`config.mk`:
```
export PLATFORM = asap7
export DESIGN_NAME = uart_tx_fifo_feeder
export DESIGN_NICKNAME = d
export VERILOG_FILES = /design/src/rtl/uart_tx_fifo_feeder.sv
export SDC_FILE = /design/constraint.sdc
export NUM_CORES = 1
export LEC_CHECK = 0
export ABC_CLOCK_PERIOD_IN_PS = 785
export BUFFER_PORTS_ARGS = -buffer_cell BUFx2_ASAP7_75t_R
export CORE_UTILIZATION = 31
export CORNER = TC
export CTS_BUF_LIST = BUFx4_ASAP7_75t_R
export DETAILED_ROUTE_END_ITERATION = 10
export PLACE_DENSITY = 0.58
export SKIP_CTS_REPAIR_TIMING = 1
export SLEW_MARGIN = 5
export SYNTH_ARGS = -nofsm -noshare
export SYNTH_HDL_FRONTEND = slang
export SYNTH_SLANG_ARGS = --single-unit
```
`constraint.sdc`:
```
# times in ps, capacitances in fF
create_clock -name clk -period 785 [get_ports clk]
set_clock_uncertainty 10 [all_clocks]
set_input_delay 157 -clock clk [delete_from_list [all_inputs] [get_ports clk]]
set_output_delay 157 -clock clk [all_outputs]
set_load 1 [all_outputs]
```
`src/rtl/uart_tx_fifo_feeder.sv`:
```
// uart_tx_fifo_feeder: byte FIFO plus send sequencer in front of uart_byte_tx.
// Producers push bytes at any rate. The sequencer pops one byte, pulses Send_Go
// for one cycle, and then waits for Tx_done before it releases the next byte.
module uart_tx_fifo_feeder #(
   parameter int DEPTH  = 16,
   parameter int ADDR_W = 4
) (
   input  logic              clk,
   input  logic              reset,
   input  logic [7:0]        wr_data,
   input  logic              wr_en,
   output logic              full,
   output logic              empty,
   output logic [ADDR_W:0]   count,
   output logic              overflow,
   output logic [7:0]        Data,
   output logic              Send_Go,
   input  logic              Tx_done,
   output logic              tx_busy
);

   typedef enum logic [1:0] {
      ST_IDLE,
      ST_START,
      ST_WAIT
   } state_t;

   localparam logic [ADDR_W:0]   FULL_CNT = (ADDR_W + 1)'(DEPTH);
   localparam logic [ADDR_W:0]   CNT_ONE  = (ADDR_W + 1)'(1);
   localparam logic [ADDR_W-1:0] PTR_ONE  = ADDR_W'(1);

   logic [7:0]        mem_q [DEPTH];
   state_t            state_q,    state_d;
   logic [ADDR_W-1:0] wr_ptr_q,   wr_ptr_d;
   logic [ADDR_W-1:0] rd_ptr_q,   rd_ptr_d;
   logic [ADDR_W:0]   count_q,    count_d;
   logic              full_q,     full_d;
   logic              empty_q,    empty_d;
   logic              overflow_q, overflow_d;
   logic [7:0]        data_q,     data_d;
   logic              send_go_q,  send_go_d;
   logic              busy_q,     busy_d;
   logic              do_write;
   logic              do_pop;

   // Next-state logic for the FIFO bookkeeping and the send sequencer.
   always_comb begin
      // NOTE: every signal gets a default before the case, so no path can leave one unassigned and infer a latch.
      state_d = state_q;
      data_d  = data_q;
      // The full flag is sampled before any pop, so a pop on the same edge never admits a write into a full FIFO.
      do_write = wr_en && !full_q;
      do_pop   = (state_q == ST_IDLE) && !empty_q;

      case (state_q)
         ST_IDLE: begin
            if (!empty_q) begin
               state_d = ST_START;
               data_d  = mem_q[rd_ptr_q];
            end
         end
         ST_START: state_d = ST_WAIT;
         ST_WAIT:  if (Tx_done) state_d = ST_IDLE;
         default:  state_d = ST_IDLE;
      endcase

      wr_ptr_d = do_write ? wr_ptr_q + PTR_ONE : wr_ptr_q;
      rd_ptr_d = do_pop   ? rd_ptr_q + PTR_ONE : rd_ptr_q;

      count_d = count_q;
      if (do_write && !do_pop)      count_d = count_q + CNT_ONE;
      else if (!do_write && do_pop) count_d = count_q - CNT_ONE;

      full_d     = (count_d == FULL_CNT);
      empty_d    = (count_d == '0);
      overflow_d = wr_en && full_q;
      send_go_d  = (state_d == ST_START);
      busy_d     = (state_d != ST_IDLE);
   end

   // Byte storage. Only accepted writes update an entry.
   always_ff @(posedge clk) begin
      // NOTE: the storage array has no reset. count gates every read, so a stale entry is never presented.
      if (do_write) mem_q[wr_ptr_q] <= wr_data;
   end

   // State, pointer and registered-output flops, with synchronous reset.
   always_ff @(posedge clk) begin
      // NOTE: non-blocking assignments, so every flop samples the pre-edge values of its neighbours.
      if (reset) begin
         state_q    <= ST_IDLE;
         wr_ptr_q   <= '0;
         rd_ptr_q   <= '0;
         count_q    <= '0;
         full_q     <= 1'b0;
         empty_q    <= 1'b1;
         overflow_q <= 1'b0;
         data_q     <= 8'h00;
         send_go_q  <= 1'b0;
         busy_q     <= 1'b0;
      end else begin
         state_q    <= state_d;
         wr_ptr_q   <= wr_ptr_d;
         rd_ptr_q   <= rd_ptr_d;
         count_q    <= count_d;
         full_q     <= full_d;
         empty_q    <= empty_d;
         overflow_q <= overflow_d;
         data_q     <= data_d;
         send_go_q  <= send_go_d;
         busy_q     <= busy_d;
      end
   end

   assign full     = full_q;
   assign empty    = empty_q;
   assign count    = count_q;
   assign overflow = overflow_q;
   assign Data     = data_q;
   assign Send_Go  = send_go_q;
   assign tx_busy  = busy_q;

endmodule

```
`asap7_excerpts/config.mk`:
```
# Some lines of asap7/config.mk
# A value set with ?= is a default, which the design's own settings replace.
export DONT_USE_CELLS          = *x1p*_ASAP7* *xp*_ASAP7*
export DONT_USE_CELLS          += SDF* ICG*
export PLACE_DENSITY ?= 0.60
export MIN_ROUTING_LAYER       ?= M2
export MIN_CLK_ROUTING_LAYER   ?= M4
export MAX_ROUTING_LAYER       ?= M7
```
`asap7_excerpts/tech.lef`:
```
# Some lines of asap7/lef/asap7_tech_1x_201209.lef
LAYER M2
  TYPE ROUTING ;
  DIRECTION HORIZONTAL ;
  WIDTH 0.018 ;
  PITCH 0.045 0.036 ;
END M2
LAYER M3
  TYPE ROUTING ;
  DIRECTION VERTICAL ;
  PITCH 0.036 ;
  WIDTH 0.018 ;
END M3
LAYER M4
  TYPE ROUTING ;
  DIRECTION HORIZONTAL ;
  PITCH 0.048 ;
  WIDTH 0.024 ;
END M4
LAYER M5
  TYPE ROUTING ;
  DIRECTION VERTICAL ;
  PITCH 0.048 ;
  WIDTH 0.024 ;
END M5
LAYER M6
  TYPE ROUTING ;
  DIRECTION HORIZONTAL ;
  PITCH 0.064 ;
  WIDTH 0.032 ;
END M6
LAYER M7
  TYPE ROUTING ;
  DIRECTION VERTICAL ;
  PITCH 0.064 ;
  WIDTH 0.032 ;
  TYPE ROUTING ;
  DIRECTION VERTICAL ;
END M7
# Some lines of asap7/lef/asap7sc7p5t_28_R_1x_220121a.lef
SITE asap7sc7p5t
  CLASS CORE ;
  SIZE 0.054 BY 0.270 ;
END asap7sc7p5t
```
`asap7_excerpts/setRC.tcl`:
```
# Some lines of asap7/setRC.tcl
# kohm/um and fF/um, for estimates until the routed wires are extracted.
set_layer_rc -layer M2 -resistance 4.62311E-02 -capacitance 1.84542E-01
set_layer_rc -layer M3 -resistance 3.63251E-02 -capacitance 1.53955E-01
set_layer_rc -layer M4 -resistance 2.03083E-02 -capacitance 1.89434E-01
set_layer_rc -layer M5 -resistance 1.93005E-02 -capacitance 1.71593E-01
set_layer_rc -layer M6 -resistance 1.18619E-02 -capacitance 1.76146E-01
set_layer_rc -layer M7 -resistance 1.25311E-02 -capacitance 1.47030E-01
set_wire_rc -signal -resistance 3.23151E-02 -capacitance 1.73323E-01
set_wire_rc -clock -resistance 5.13971E-02 -capacitance 1.44549E-01
```
`asap7_excerpts/cells.lib`:
```
/* An excerpt, not the whole library; the values are those that the flow read. Cells: for some kinds
   of gate, the type with the most instances after synthesis (run 1). It also covers part of the
   worst setup path after layout (run 1). Some of that path's arcs have their delay table, with only
   the index points near the path's slews and loads. All files have the units and conditions of the
   first. Everything else is left out. */
/* asap7/lib/NLDM/asap7sc7p5t_AO_RVT_TT_nldm_211120.lib.gz */
library (asap7sc7p5t_AO_RVT_TT_nldm_211120) {
  delay_model : table_lookup;
  capacitive_load_unit (1,ff);
  leakage_power_unit : "1pW";
  time_unit : "1ps";
  voltage_unit : "1V";
  input_threshold_pct_fall : 50;
  input_threshold_pct_rise : 50;
  nom_temperature : 25;
  nom_voltage : 0.7;
  output_threshold_pct_fall : 50;
  output_threshold_pct_rise : 50;
  slew_lower_threshold_pct_fall : 10;
  slew_lower_threshold_pct_rise : 10;
  slew_upper_threshold_pct_fall : 90;
  slew_upper_threshold_pct_rise : 90;
  operating_conditions (PVT_0P7V_25C) {
    process : 1;
    temperature : 25;
    voltage : 0.7;
  }
  cell (AO21x1_ASAP7_75t_R) {
    area : 0.08748;
    leakage_power () {
      value : 121.333;
    }
    pin (Y) {
      direction : output;
      function : "(A1 * A2) + (B)";
    }
    pin (A1) {
      direction : input;
      capacitance : 0.556025;
    }
    pin (A2) {
      direction : input;
      capacitance : 0.57002;
    }
    pin (B) {
      direction : input;
      capacitance : 0.570737;
    }
  }
}
/* asap7/lib/NLDM/asap7sc7p5t_INVBUF_RVT_TT_nldm_220122.lib.gz */
library (asap7sc7p5t_INVBUF_RVT_TT_nldm_211120) {
  lu_table_template (delay_template_7x7_x1) {
    variable_1 : input_net_transition;
    variable_2 : total_output_net_capacitance;
  }
  cell (BUFx2_ASAP7_75t_R) {
    area : 0.0729;
    pin (Y) {
      direction : output;
      function : "A";
      timing () {
        related_pin : "A";
        timing_sense : positive_unate;
        timing_type : combinational;
        cell_rise (delay_template_7x7_x1) {
          index_1 ("20, 40, 80");
          index_2 ("1.44, 2.88, 5.76");
          values ( \
            "22.2077, 25.515, 31.5351", \
            "27.6291, 31.04, 37.1229", \
            "34.9755, 38.488, 44.615" \
          );
        }
      }
    }
    pin (A) {
      direction : input;
      capacitance : 0.534279;
    }
  }
  cell (INVx1_ASAP7_75t_R) {
    area : 0.04374;
    pin (Y) {
      direction : output;
      function : "!A";
      timing () {
        related_pin : "A";
        timing_sense : negative_unate;
        timing_type : combinational;
        cell_rise (delay_template_7x7_x1) {
          index_1 ("20, 40");
          index_2 ("2.88, 5.76");
          values ( \
            "21.1646, 32.4575", \
            "28.2361, 39.9619" \
          );
        }
      }
    }
    pin (A) {
      direction : input;
      capacitance : 0.619928;
    }
  }
}
/* asap7/lib/NLDM/asap7sc7p5t_OA_RVT_TT_nldm_211120.lib.gz */
library (asap7sc7p5t_OA_RVT_TT_nldm_211120) {
  cell (OA21x2_ASAP7_75t_R) {
    area : 0.10206;
    leakage_power () {
      value : 177.822;
    }
    pin (Y) {
      direction : output;
      function : "(A1 * B) + (A2 * B)";
    }
    pin (A1) {
      direction : input;
      capacitance : 0.554684;
    }
    pin (A2) {
      direction : input;
      capacitance : 0.584891;
    }
    pin (B) {
      direction : input;
      capacitance : 0.572654;
    }
  }
}
/* asap7/lib/NLDM/asap7sc7p5t_SEQ_RVT_TT_nldm_220123.lib */
library (asap7sc7p5t_SEQ_RVT_TT_nldm_220123) {
  lu_table_template (delay_template_7x7) {
    variable_1 : input_net_transition;
    variable_2 : total_output_net_capacitance;
  }
  cell (DFFHQNx1_ASAP7_75t_R) {
    area : 0.2916;
    leakage_power () {
      value : 229.737;
    }
    pin (QN) {
      direction : output;
      function : "IQN";
      timing () {
        related_pin : "CLK";
        timing_sense : non_unate;
        timing_type : rising_edge;
        cell_fall (delay_template_7x7) {
          index_1 ("20, 40, 80");
          index_2 ("2.88, 5.76, 11.52");
          values ( \
            "63.9543, 76.3841, 97.0178", \
            "69.5821, 82.014, 102.663", \
            "77.3232, 89.7627, 110.403" \
          );
        }
      }
    }
    pin (CLK) {
      direction : input;
      capacitance : 0.474736;
    }
    pin (D) {
      direction : input;
      capacitance : 0.558822;
    }
    ff (IQN,IQNN) {
      clocked_on : "CLK";
      next_state : "!D";
    }
  }
}
/* asap7/lib/NLDM/asap7sc7p5t_SIMPLE_RVT_TT_nldm_211120.lib.gz */
library (asap7sc7p5t_SIMPLE_RVT_TT_nldm_211120) {
  cell (AND2x2_ASAP7_75t_R) {
    area : 0.08748;
    leakage_power () {
      value : 149.786;
    }
    pin (Y) {
      direction : output;
      function : "(A * B)";
    }
    pin (A) {
      direction : input;
      capacitance : 0.483326;
    }
    pin (B) {
      direction : input;
      capacitance : 0.526322;
    }
  }
  cell (NAND2x1_ASAP7_75t_R) {
    area : 0.08748;
    leakage_power () {
      value : 91.2355;
    }
    pin (Y) {
      direction : output;
      function : "(!A) + (!B)";
    }
    pin (A) {
      direction : input;
      capacitance : 0.990183;
    }
    pin (B) {
      direction : input;
      capacitance : 0.990331;
    }
  }
}
```
**Use of the excerpt's cells after synthesis (run 1)**

Cells by type:

| library cell | number | total area (um^2) |
|---|---|---|
| DFFHQNx1 | 155 | 45.198 |
| AO21x1 | 112 | 9.798 |
| OA21x2 | 91 | 9.287 |
| NAND2x1 | 90 | 7.873 |
| AND2x2 | 70 | 6.124 |
| BUFx2 | 38 | 2.770 |
| INVx1 | 31 | 1.356 |
| types not in the excerpt (29) | 189 | 20.879 |
| all cells | 776 | 103.285 |

**Cell delays on the worst setup path of the routed design (run 1)**

With extracted wires. A load is pins plus wire; the timer also models wire resistance, so a delay can differ from the table's value at that load.

- Kind: register -> output
- Clock arrival at the launching flip-flop: 75.5 ps

Arcs:

| library cell | pins | edge in and out | wire delay to the input (ps) | slew at the input (ps) | output load (fF) | cell delay (ps) |
|---|---|---|---|---|---|---|
| DFFHQNx1 | CLK to QN | rise to fall | 0.0 | 25.8 | 3.40 | 67.7 |
| INVx1 | A to Y | fall to rise | 0.3 | 39.2 | 3.85 | 31.8 |
| BUFx2 | A to Y | rise to rise | 0.2 | 42.0 | 1.10 | 27.2 |

- Arrival time: 202.8 ps
- Required time: 618.0 ps
- Slack: 415.2 ps

==> results of run 1 <==
==> area by class of cell <==
type	count	area [µm²]	area share, %
repair buffers	31	2.289	2.131
flip-flops and latches	155	45.21	42.10
inverters	34	1.560	1.453
multi-input cells	523	50.83	47.33
well taps	134	3.907	3.638
clock buffers	17	1.735	1.616
clock inverters	15	1.866	1.738
==> layer usage <==
layer | part of all wire (%) | vias to the layer above
M2 | 47 | 3674
M4 | 4.3 | 28
M5 | 1.1 | 0
M3 | 47 | 196
M7 | 0 | -
M1 | - | 2591
M6 | 0 | 0
==> cell usage after synthesis (2+ instances only) <==
cell type  count  area (µm²)
AND2x2        70       6.124
AND3x1        17       1.487
AND4x1         2      0.2041
AO21x1       112       9.798
AO21x2         2      0.2041
AO221x1       14       2.041
AO22x1         7      0.9185
AOI21x1        8      0.9331
BUFx12f        2      0.5249
BUFx2         38       2.770
BUFx3         16       1.400
BUFx4f         5      0.5832
BUFx6f         3      0.4374
DFFHQNx1     155       45.20
INVx1         31       1.356
INVx2          2      0.1166
NAND2x1       90       7.873
NOR2x1        55       4.811
OA211x2        7      0.8165
OA21x2        91       9.287
OA33x2         7       1.021
OAI21x1        7      0.8165
OR3x1          6      0.5249
OR4x1          4      0.4082
OR5x1          6      0.6998
XNOR2x1        2      0.3499
XNOR2x2        8       1.283
==> flip-flops by register name, indices dropped and copies added, names as in the netlist, 2 cells and up <==
register	flops
mem_q	128
wr_ptr_q	4
Data	8
rd_ptr_q	4
state_q	2
count	5
==> worst max-delay path, stage by stage (launching register included) <==
cell      delay, ps
DFFHQNx1         68
INVx1            32
BUFx2            27
==> worst min path at each step <==
stage	start	end	slack [ps]	cells past startpoint
floorplan	mem_q[5][0]$_DFFE_PP_	mem_q[5][0]$_DFFE_PP_	41	1
global placement	mem_q[5][3]$_DFFE_PP_	mem_q[5][3]$_DFFE_PP_	43	1
detailed placement	mem_q[5][0]$_DFFE_PP_	mem_q[5][0]$_DFFE_PP_	43	1
CTS	mem_q[5][2]$_DFFE_PP_	mem_q[5][2]$_DFFE_PP_	43	1
global route	mem_q[5][2]$_DFFE_PP_	mem_q[5][2]$_DFFE_PP_	44	1
finish	mem_q[5][0]$_DFFE_PP_	mem_q[5][0]$_DFFE_PP_	42	1
==> per-stage QoR <==
stage / hold WS (ps) / worst slack [ps] / instance area (µm²) / utilization (%) / instances
after floorplan: 41.32 / 432.1 / 103.3 / - / 776
after global placement: 42.66 / 367.1 / 103.8 / 31.53 / 877
after detailed placement: 43.36 / 360.3 / 103.8 / 31.53 / 877
after CTS: 42.83 / 412.5 / 107.4 / 32.62 / 909
after global routing: 43.66 / 404.7 / 107.4 / 32.62 / 909
final: 42.22 / 415.2 / 107.4 / 32.62 / 909
==> where the power goes <==
group	total, mW	internal, mW	switching [mW]
Combinational	0.215	0.114	0.100
Sequential	0.349	0.314	0.0348
Clock	0.146	0.0497	0.0966
==> cell families after synthesis <==
| family | count (synthesis) | share of synthesized area (%) |
|---|---|---|
| XOR/XNOR | 10 | 1.581 |
| AO/OA/AOI/OAI | 257 | 25.30 |
| flip-flops | 155 | 43.76 |
| AND/OR/NAND/NOR | 256 | 22.33 |
| buffers and inverters | 98 | 7.030 |
==> run metrics, run 1 <==
ys async rst share=0%; DR WL/cell=2.253 µm; vias per inst=7.139; crit start category=register; Die ar.=410.2 µm²; first-pass GRT wire length=3107 µm; Syn Nets=788; Starting Density=31.37%; CP Data Required Time=618 ps; final WL=2048 µm; Reg2Reg Launch Point=rd_ptr_q[1]$_SDFFE_PP0P_; Vias=6489; crit path to=count[0]; M4 routed WL=88 µm; gr busiest metal=M2; HP Class=register to register; drt drc=0; Final ANT Viol Nets=0; final hold vios=0; Ys Warns=1; unique cell type count in the Yosys netlist=36; PortBufs=29; Slew @ Worst Pin=183.5 ps; endpoints failing setup=0; core area=329.2 µm²; largest net degree at the start of global routing=67; chip height=20.25 µm; status=finished, final reports clean; layout net count=774; post-synthesis register bit count=155; Max-slew headroom=42.66%; CTS max path bufs=2; fmax=2.705 GHz; Die Wd=20.25 µm; CTS root buf=BUFx4; Critical path origin=count[0]$_SDFF_PP0_; WL M3=972 µm; kind of critical path=register to output pin; Syn Inst Count=776; Clk Latency, worst-skew pair=79 ps; Post-Syn Area=103.3 µm²; Inserted Clock Buffers=17; critical path fanouts, max=5; Final min period=369.8 ps; WL M2=965 µm; flop2flop setup slack=430 ps; share of cells above drive strength 1=33.55%; DP HPWL=1304 µm; total grt overflow=0; GRT M2 Usage=14.99%; Clock transition at path regs=29 ps; RR Endpoint=Data[6]$_SDFFE_PP0P_; CP arrival=203 ps; Max-Cap Viols=0; global-route usage over all layers=6.064%; IO Count=30; commonest non-fill, non-tap cell in the layout=DFFHQNx1; post-route setup TNS=0 ps; syn_area_per_cell=0.1331 µm²; final period utilization=47.10%; H-tree levels=4; clock sinks=155; CTS tree=built; Fillers=1535; ys flop type=DFFHQNx1; Pre-Repair DR Iteration Count=3; Rows=67; area grow syn2layout=3.980%; Setup crit end kind=output pin; register area share after synthesis=43.76%; Peak VDD IR=1584 µV; vias in the first global route=5754; commonest cells after routing, fill and taps aside=DFFHQNx1 (154), AO21x1 (112), OA21x2 (91), NAND2x1 (90), AND2x2 (70); PD cells=6610 nW/µm²; fin. max-slew vios=0; M4 usage=1.667%; RSZ-0062 raised after global routing=no; R2R depth=5; Leak=100.5 nW; Tot Pwr=0.7099 mW; diode count=0; M3 global-route usage=11.78%; 1st-iter DRT viols=148; gpl congestion=0.5468
Power figures use the tool's default switching activity.
==> inputs of run 2 (changes only) <==
- ABC_CLOCK_PERIOD_IN_PS: 785 -> 340
- PLACE_DENSITY: 0.58 -> 0.6
- clock period: 785 -> 340 ps (I/O delays scaled with it)
==> run 2 against run 1 <==
Against the previous run:
- routed wire length barely moved
- sequential power grew 130%
- die area unchanged
- register-to-register slack worse by 400 ps
- via count grew 3.2%
- count of clock-buffer cells in the layout grew 1
- cell count is 2.3% higher
- final area increased by 1.4%
- clock power is 120% higher
- sequential cell count is the same
- total power is 130% higher
- first-iteration DRC count rose by 27%
- largest power group unchanged
- highest routed layer unchanged
==> run metrics, run 2 (synthesized netlist as in run 1, its figures left out) <==
status=finished, final reports clean; Rows=67 (unchanged); fmax=3.232 GHz; Max-Cap Viols=0 (unchanged); clock sinks=155 (unchanged); Largest register FFs=128 (unchanged); M4 routed WL=145 µm (+65%); max incr delay on CP=91 ps (+23 ps); layout net count=795 (+2.7%); Die Wd=20.25 µm (unchanged); Final min period=309.4 ps; placed cell area=105.6 µm² (+1.7%); final WL=2050 µm (about the same); Vias=6695 (+3.2%); Leak=104.1 nW (+3.5%); Die ar.=410.2 µm² (unchanged); commonest non-fill, non-tap cell in the layout=DFFHQNx1; core area=329.2 µm² (unchanged); critical path fanouts, max=12 (+7); 1st-iter DRT viols=188 (+27%); IO Count=30 (unchanged); Largest Register=mem_q; post-route setup TNS=0 ps (unchanged); Inserted Clock Buffers=17 (unchanged); post-route cell area=108.9 µm² (+1.4%); RSZ-0062 raised after global routing=no; power share of the clock group=19.7% (-0.9 points); WL M2=967 µm (+0.21%); slowest cell on the critical path=DFFHQNx1; crit path cell chain=NOR2x1 -> AO33x2 -> OR5x1 -> OA211x2; global-route usage over all layers=6.147% (+0.083 points); vias in the first global route=5752 (-0.035%); first-pass GRT wire length=3168 µm (+2.0%); switch share=32.08% (-0.57 points); WL M3=911 µm (-6.3%); Comb power frac=31.1% (+0.9 points); chip height=20.25 µm (unchanged); crit start category=register; placed cells=897 (+2.3%); DP HPWL=1358 µm (+4.2%); H-tree levels=4 (unchanged); area grow syn2layout=5.449%; CP arrival=371 ps (+168 ps); kind of critical path=register to register; PortBufs=29 (unchanged); final period utilization=91.01%; Setup crit end kind=register; HP Class=input pin to register; PnR worst setup slack=30.57 ps (-384.7 ps); Tot Pwr=1.637 mW (+130%); endpoints failing setup=0 (unchanged); PD cells=15030 nW/µm² (+130%); commonest cells after routing, fill and taps aside=DFFHQNx1 (154), AO21x1 (112), OA21x2 (91), NAND2x1 (90), AND2x2 (70); Final ANT Viol Nets=0 (unchanged); Clock transition at path regs=25 ps (-4 ps); Clk Latency, worst-skew pair=77 ps (-2 ps); final hold vios=0 (unchanged); CTS tree=built; Layout Cells excl Fill=930 (+2.3%); Sequential Power Share=49.2% (about the same); DR WL/cell=2.204 µm (-2.2%); total grt overflow=0 (unchanged); Peak VDD IR=3815 µV (+140%); diode count=0 (unchanged); CTS max path bufs=2 (unchanged); vias per inst=7.199 (+0.84%); CTS root buf=BUFx4; Slew @ Worst Pin=146.6 ps (-36.86 ps); fin. max-slew vios=0 (unchanged); Place WS=32.18 ps (-328.1 ps); Pre-Repair DR Iteration Count=4 (+1); Net Switching=0.5252 mW (+130%); gpl congestion=0.5419 (-0.90%); largest net degree at the start of global routing=67 (unchanged); Max-slew headroom=54.18% (+12 points); Starting Density=31.37% (unchanged); CP Data Required Time=402 ps (-216 ps); share of cells above drive strength 1=35.30% (+1.8 points); drt drc=0 (unchanged); Internal Power=1.112 mW (+130%)
-- run 2: changes by cell type in the layout (fill, tap and decap cells not counted) --
cell and change:
BUFx3 +19, INVx6 -2, BUFx2 +1, BUFx4 +1
BUFx6f +1, CKINVDCx6p67 -1, INVx3 +1, INVx4 +1
INVx5 +1, INVx8 -1
-- run 2: power by group through the flow --
| stage | sequential, mW | combinational, mW | clock (mW) |
|---|---|---|---|
| after detailed placement | 0.831 | 0.509 | 0 |
| after global placement | 0.832 | 0.508 | 0 |
| after global routing | 0.814 | 0.536 | 0.341 |
| after floorplan | 0.815 | 0.450 | 0 |
| after CTS | 0.807 | 0.511 | 0.327 |
| final | 0.806 | 0.509 | 0.323 |
-- run 2: routing by layer --
layer,global-route usage (%),vias to the layer above,share of wire (%)
M6,0,0,0
M2,16.32,3754,47
M7,0,-,0
M4,1.582,24,7.1
M5,1.163,0,1.3
M3,10.96,284,44
M1,-,2633,-
-- run 2: final timing paths --
| kind | startpoint | endpoint | slack, ps | cells after the start |
|---|---|---|---|---|
| worst max-delay path | rd_ptr_q[1]$_SDFFE_PP0P_ | Data[6]$_SDFFE_PP0P_ | 31 | 4 |
| worst min-delay path | Tx_done | state_q[1]$_SDFF_PP0_ | 8 | 3 |
| worst max register to register | rd_ptr_q[1]$_SDFFE_PP0P_ | Data[6]$_SDFFE_PP0P_ | 31 | 4 |
| worst min register to register | mem_q[5][3]$_DFFE_PP_ | mem_q[5][3]$_DFFE_PP_ | 43 | 1 |
-- run 2: final cells by class --
type                            count  area [µm²]
Inverter                           34       1.560
Clock inverter                     14       1.400
Fill cell                        1523       220.3
Clock buffer                       18       1.837
Multi-Input combinational cell    523       50.83
Timing Repair Buffer               52       4.170
Tap cell                          134       3.907
Sequential cell                   155       45.21
-- run 2: per-stage QoR --
stage	utilization, %	hold WS (ps)
2_1_floorplan	-	41.32
3_3_place_gp	32.08	42.83
3_5_place_dp	32.08	43.22
4_1_cts	33.06	-1.427
5_1_grt	33.08	2.267
6_report	33.08	8.202
-- run 2: worst max-delay path: cells and delay by family (launching register included) --
kind | cells | cell delay [ps]
flip-flops | 1 | 91
AO/OA/AOI/OAI | 2 | 93
AND/OR/NAND/NOR | 2 | 110
==> inputs of run 3 (changes only) <==
- ABC_CLOCK_PERIOD_IN_PS: 340 -> 380
- PLACE_DENSITY: 0.6 -> 0.58
- clock period: 340 -> 380 ps (I/O delays scaled with it)
==> run 3 against run 2 <==
Against the previous run:
- critical path depth stayed put
- sequential cell count stayed put
- die area stayed put
- sequential share of layout area is 0.41 points higher
- non-clock buffer count is 10 lower
- first-iteration DRC count is 1.1% lower
- clock power is 11% lower
- sequential power is 11% lower
- critical path type unchanged
- largest power group unchanged
==> run metrics, run 3 (synthesized netlist as in run 1, its figures left out) <==
status=finished, final reports clean; commonest cells after routing, fill and taps aside=DFFHQNx1 (154), AO21x1 (112), OA21x2 (91), NAND2x1 (90), AND2x2 (70); placed cells=888 (-1.0%); crit start category=register; vias in the first global route=5794 (+0.73%); final period utilization=82.89% (-8.1 points); final WL=2033 µm (-0.83%); Starting Density=31.37% (unchanged); gpl congestion=0.5609 (+3.5%); worst hold slack=7.650 ps (-0.5520 ps); Die Wd=20.25 µm (unchanged); total grt overflow=0 (unchanged); Max-Cap Viols=0 (unchanged); Peak VDD IR=3868 µV (+1.4%); first-pass GRT wire length=3117 µm (-1.6%); diode count=0 (unchanged); Layout Cells excl Fill=920 (-1.1%); Inserted Clock Buffers=17 (unchanged); largest net degree at the start of global routing=67 (unchanged); FF+latch area=45.21 µm² (unchanged); critical path fanouts, max=12 (unchanged); core area=329.2 µm² (unchanged); post-route setup TNS=0 ps (unchanged); Pre-Repair DR Iteration Count=3 (-1); R2R depth=4 (unchanged); 1st-iter DRT viols=186 (-1.1%); drt drc=0 (unchanged); WL M3=944 µm (+3.6%); CTS tree=built; H-tree levels=4 (unchanged); Hold EP=overflow$_SDFF_PP0_; Die ar.=410.2 µm² (unchanged); fmax=3.175 GHz (-1.8%); IO Count=30 (unchanged); PnR worst setup slack=65.03 ps (+34.46 ps); Clk Latency, worst-skew pair=76 ps (about the same); chip height=20.25 µm (unchanged); Rows=67 (unchanged); Final min period=315.0 ps (+5.536 ps); critical hold path startpoint=wr_en; PortBufs=29 (unchanged); Leak=102.4 nW (-1.6%); commonest non-fill, non-tap cell in the layout=DFFHQNx1; WL M2=946 µm (-2.2%); Max-slew headroom=49.78% (-4.4 points); Largest Register=mem_q; share of cells above drive strength 1=34.48% (-0.82 points); CTS root buf=BUFx4; Largest register FFs=128 (unchanged); Vias=6576 (-1.8%); vias per inst=7.148 (-0.71%); clock sinks=155 (unchanged); Slew @ Worst Pin=160.7 ps (+14.08 ps); CP arrival=375 ps (+4 ps); flop2flop setup slack=65 ps (+34 ps); PD cells=13500 nW/µm² (-10%); endpoints failing setup=0 (unchanged); multi-input combinational cell area=50.83 µm² (unchanged); Tot Pwr=1.456 mW (-11%); layout net count=785 (-1.3%); Reg2Reg Launch Point=rd_ptr_q[1]$_SDFFE_PP0P_; Fillers=1513 (-0.66%); M4 routed WL=115 µm (-21%); fin. max-slew vios=0 (unchanged); Clock transition at path regs=28 ps (+2 ps); Final ANT Viol Nets=0 (unchanged); CP Data Required Time=440 ps (+38 ps); area grow syn2layout=4.418%; Hold Crit Depth=2 (-1); Setup crit end kind=register; RSZ-0062 raised after global routing=no; RR Endpoint=Data[6]$_SDFFE_PP0P_; DP HPWL=1341 µm (-1.3%); global-route usage over all layers=6.047% (-0.099 points); kind of critical path=register to register; DR WL/cell=2.210 µm (+0.25%); CTS max path bufs=2 (unchanged); HP Class=input pin to register; Place WS=57.47 ps (+25.29 ps); final hold vios=0 (unchanged)
[run 3: cell types whose count changed in the layout (fill, tap and decap cells not counted), sizes merged]
cell	before	now
CKINVDC	1	0
BUF	70	62
INV	47	46
[run 3: power by group]
group / total, mW / internal [mW] / switching (mW)
clock: 0.286 / 0.107 / 0.179
combinational: 0.450 / 0.242 / 0.208
sequential: 0.721 / 0.649 / 0.0714
total: 1.46 / 0.998 / 0.458
[run 3: critical path, stage by stage (launching register included)]
cell,delay [ps]
DFFHQNx1,91
NOR2x1,67
AO33x2,56
OR5x1,46
OA211x2,38
[run 3: area by class of cell]
type                       instances  share of cell area, %
inverter                          34                  1.447
sequential                       155                  41.92
tap                              134                  3.623
clock buffer                      20                  1.893
multi-input combinational        523                  47.13
clock inverter                    12                 0.8652
timing repair buffer              42                  3.123
[run 3: metrics by stage]
step	area, µm²	utilization (%)
after floorplan	103.3	-
after global placement	104.9	31.86
after detailed placement	104.9	31.86
after CTS	107.8	32.76
after global routing	107.8	32.76
final	107.8	32.76
[run 3: how the worst max path moves through the flow]
stage	slack, ps	end	cells after the start	from
final	65	Data[6]$_SDFFE_PP0P_	4	rd_ptr_q[1]$_SDFFE_PP0P_
after global routing	51	mem_q[5][0]$_DFFE_PP_	5	wr_ptr_q[2]$_SDFFE_PP0P_
after CTS	65	Data[6]$_SDFFE_PP0P_	4	rd_ptr_q[1]$_SDFFE_PP0P_
after detailed placement	57	mem_q[7][7]$_DFFE_PP_	6	wr_en
after global placement	61	mem_q[7][5]$_DFFE_PP_	6	wr_en
after floorplan	108	mem_q[9][0]$_DFFE_PP_	7	wr_en
[run 3: metal layers]
metal  GRT usage (%)  up-vias  part of all wire [%]
M7                 0        -                     0
M4             1.486       28                   5.7
M2             15.31     3692                    47
M1                 -     2613                     -
M5             1.133        0                   1.3
M3             11.48      243                    46
M6                 0        0                     0
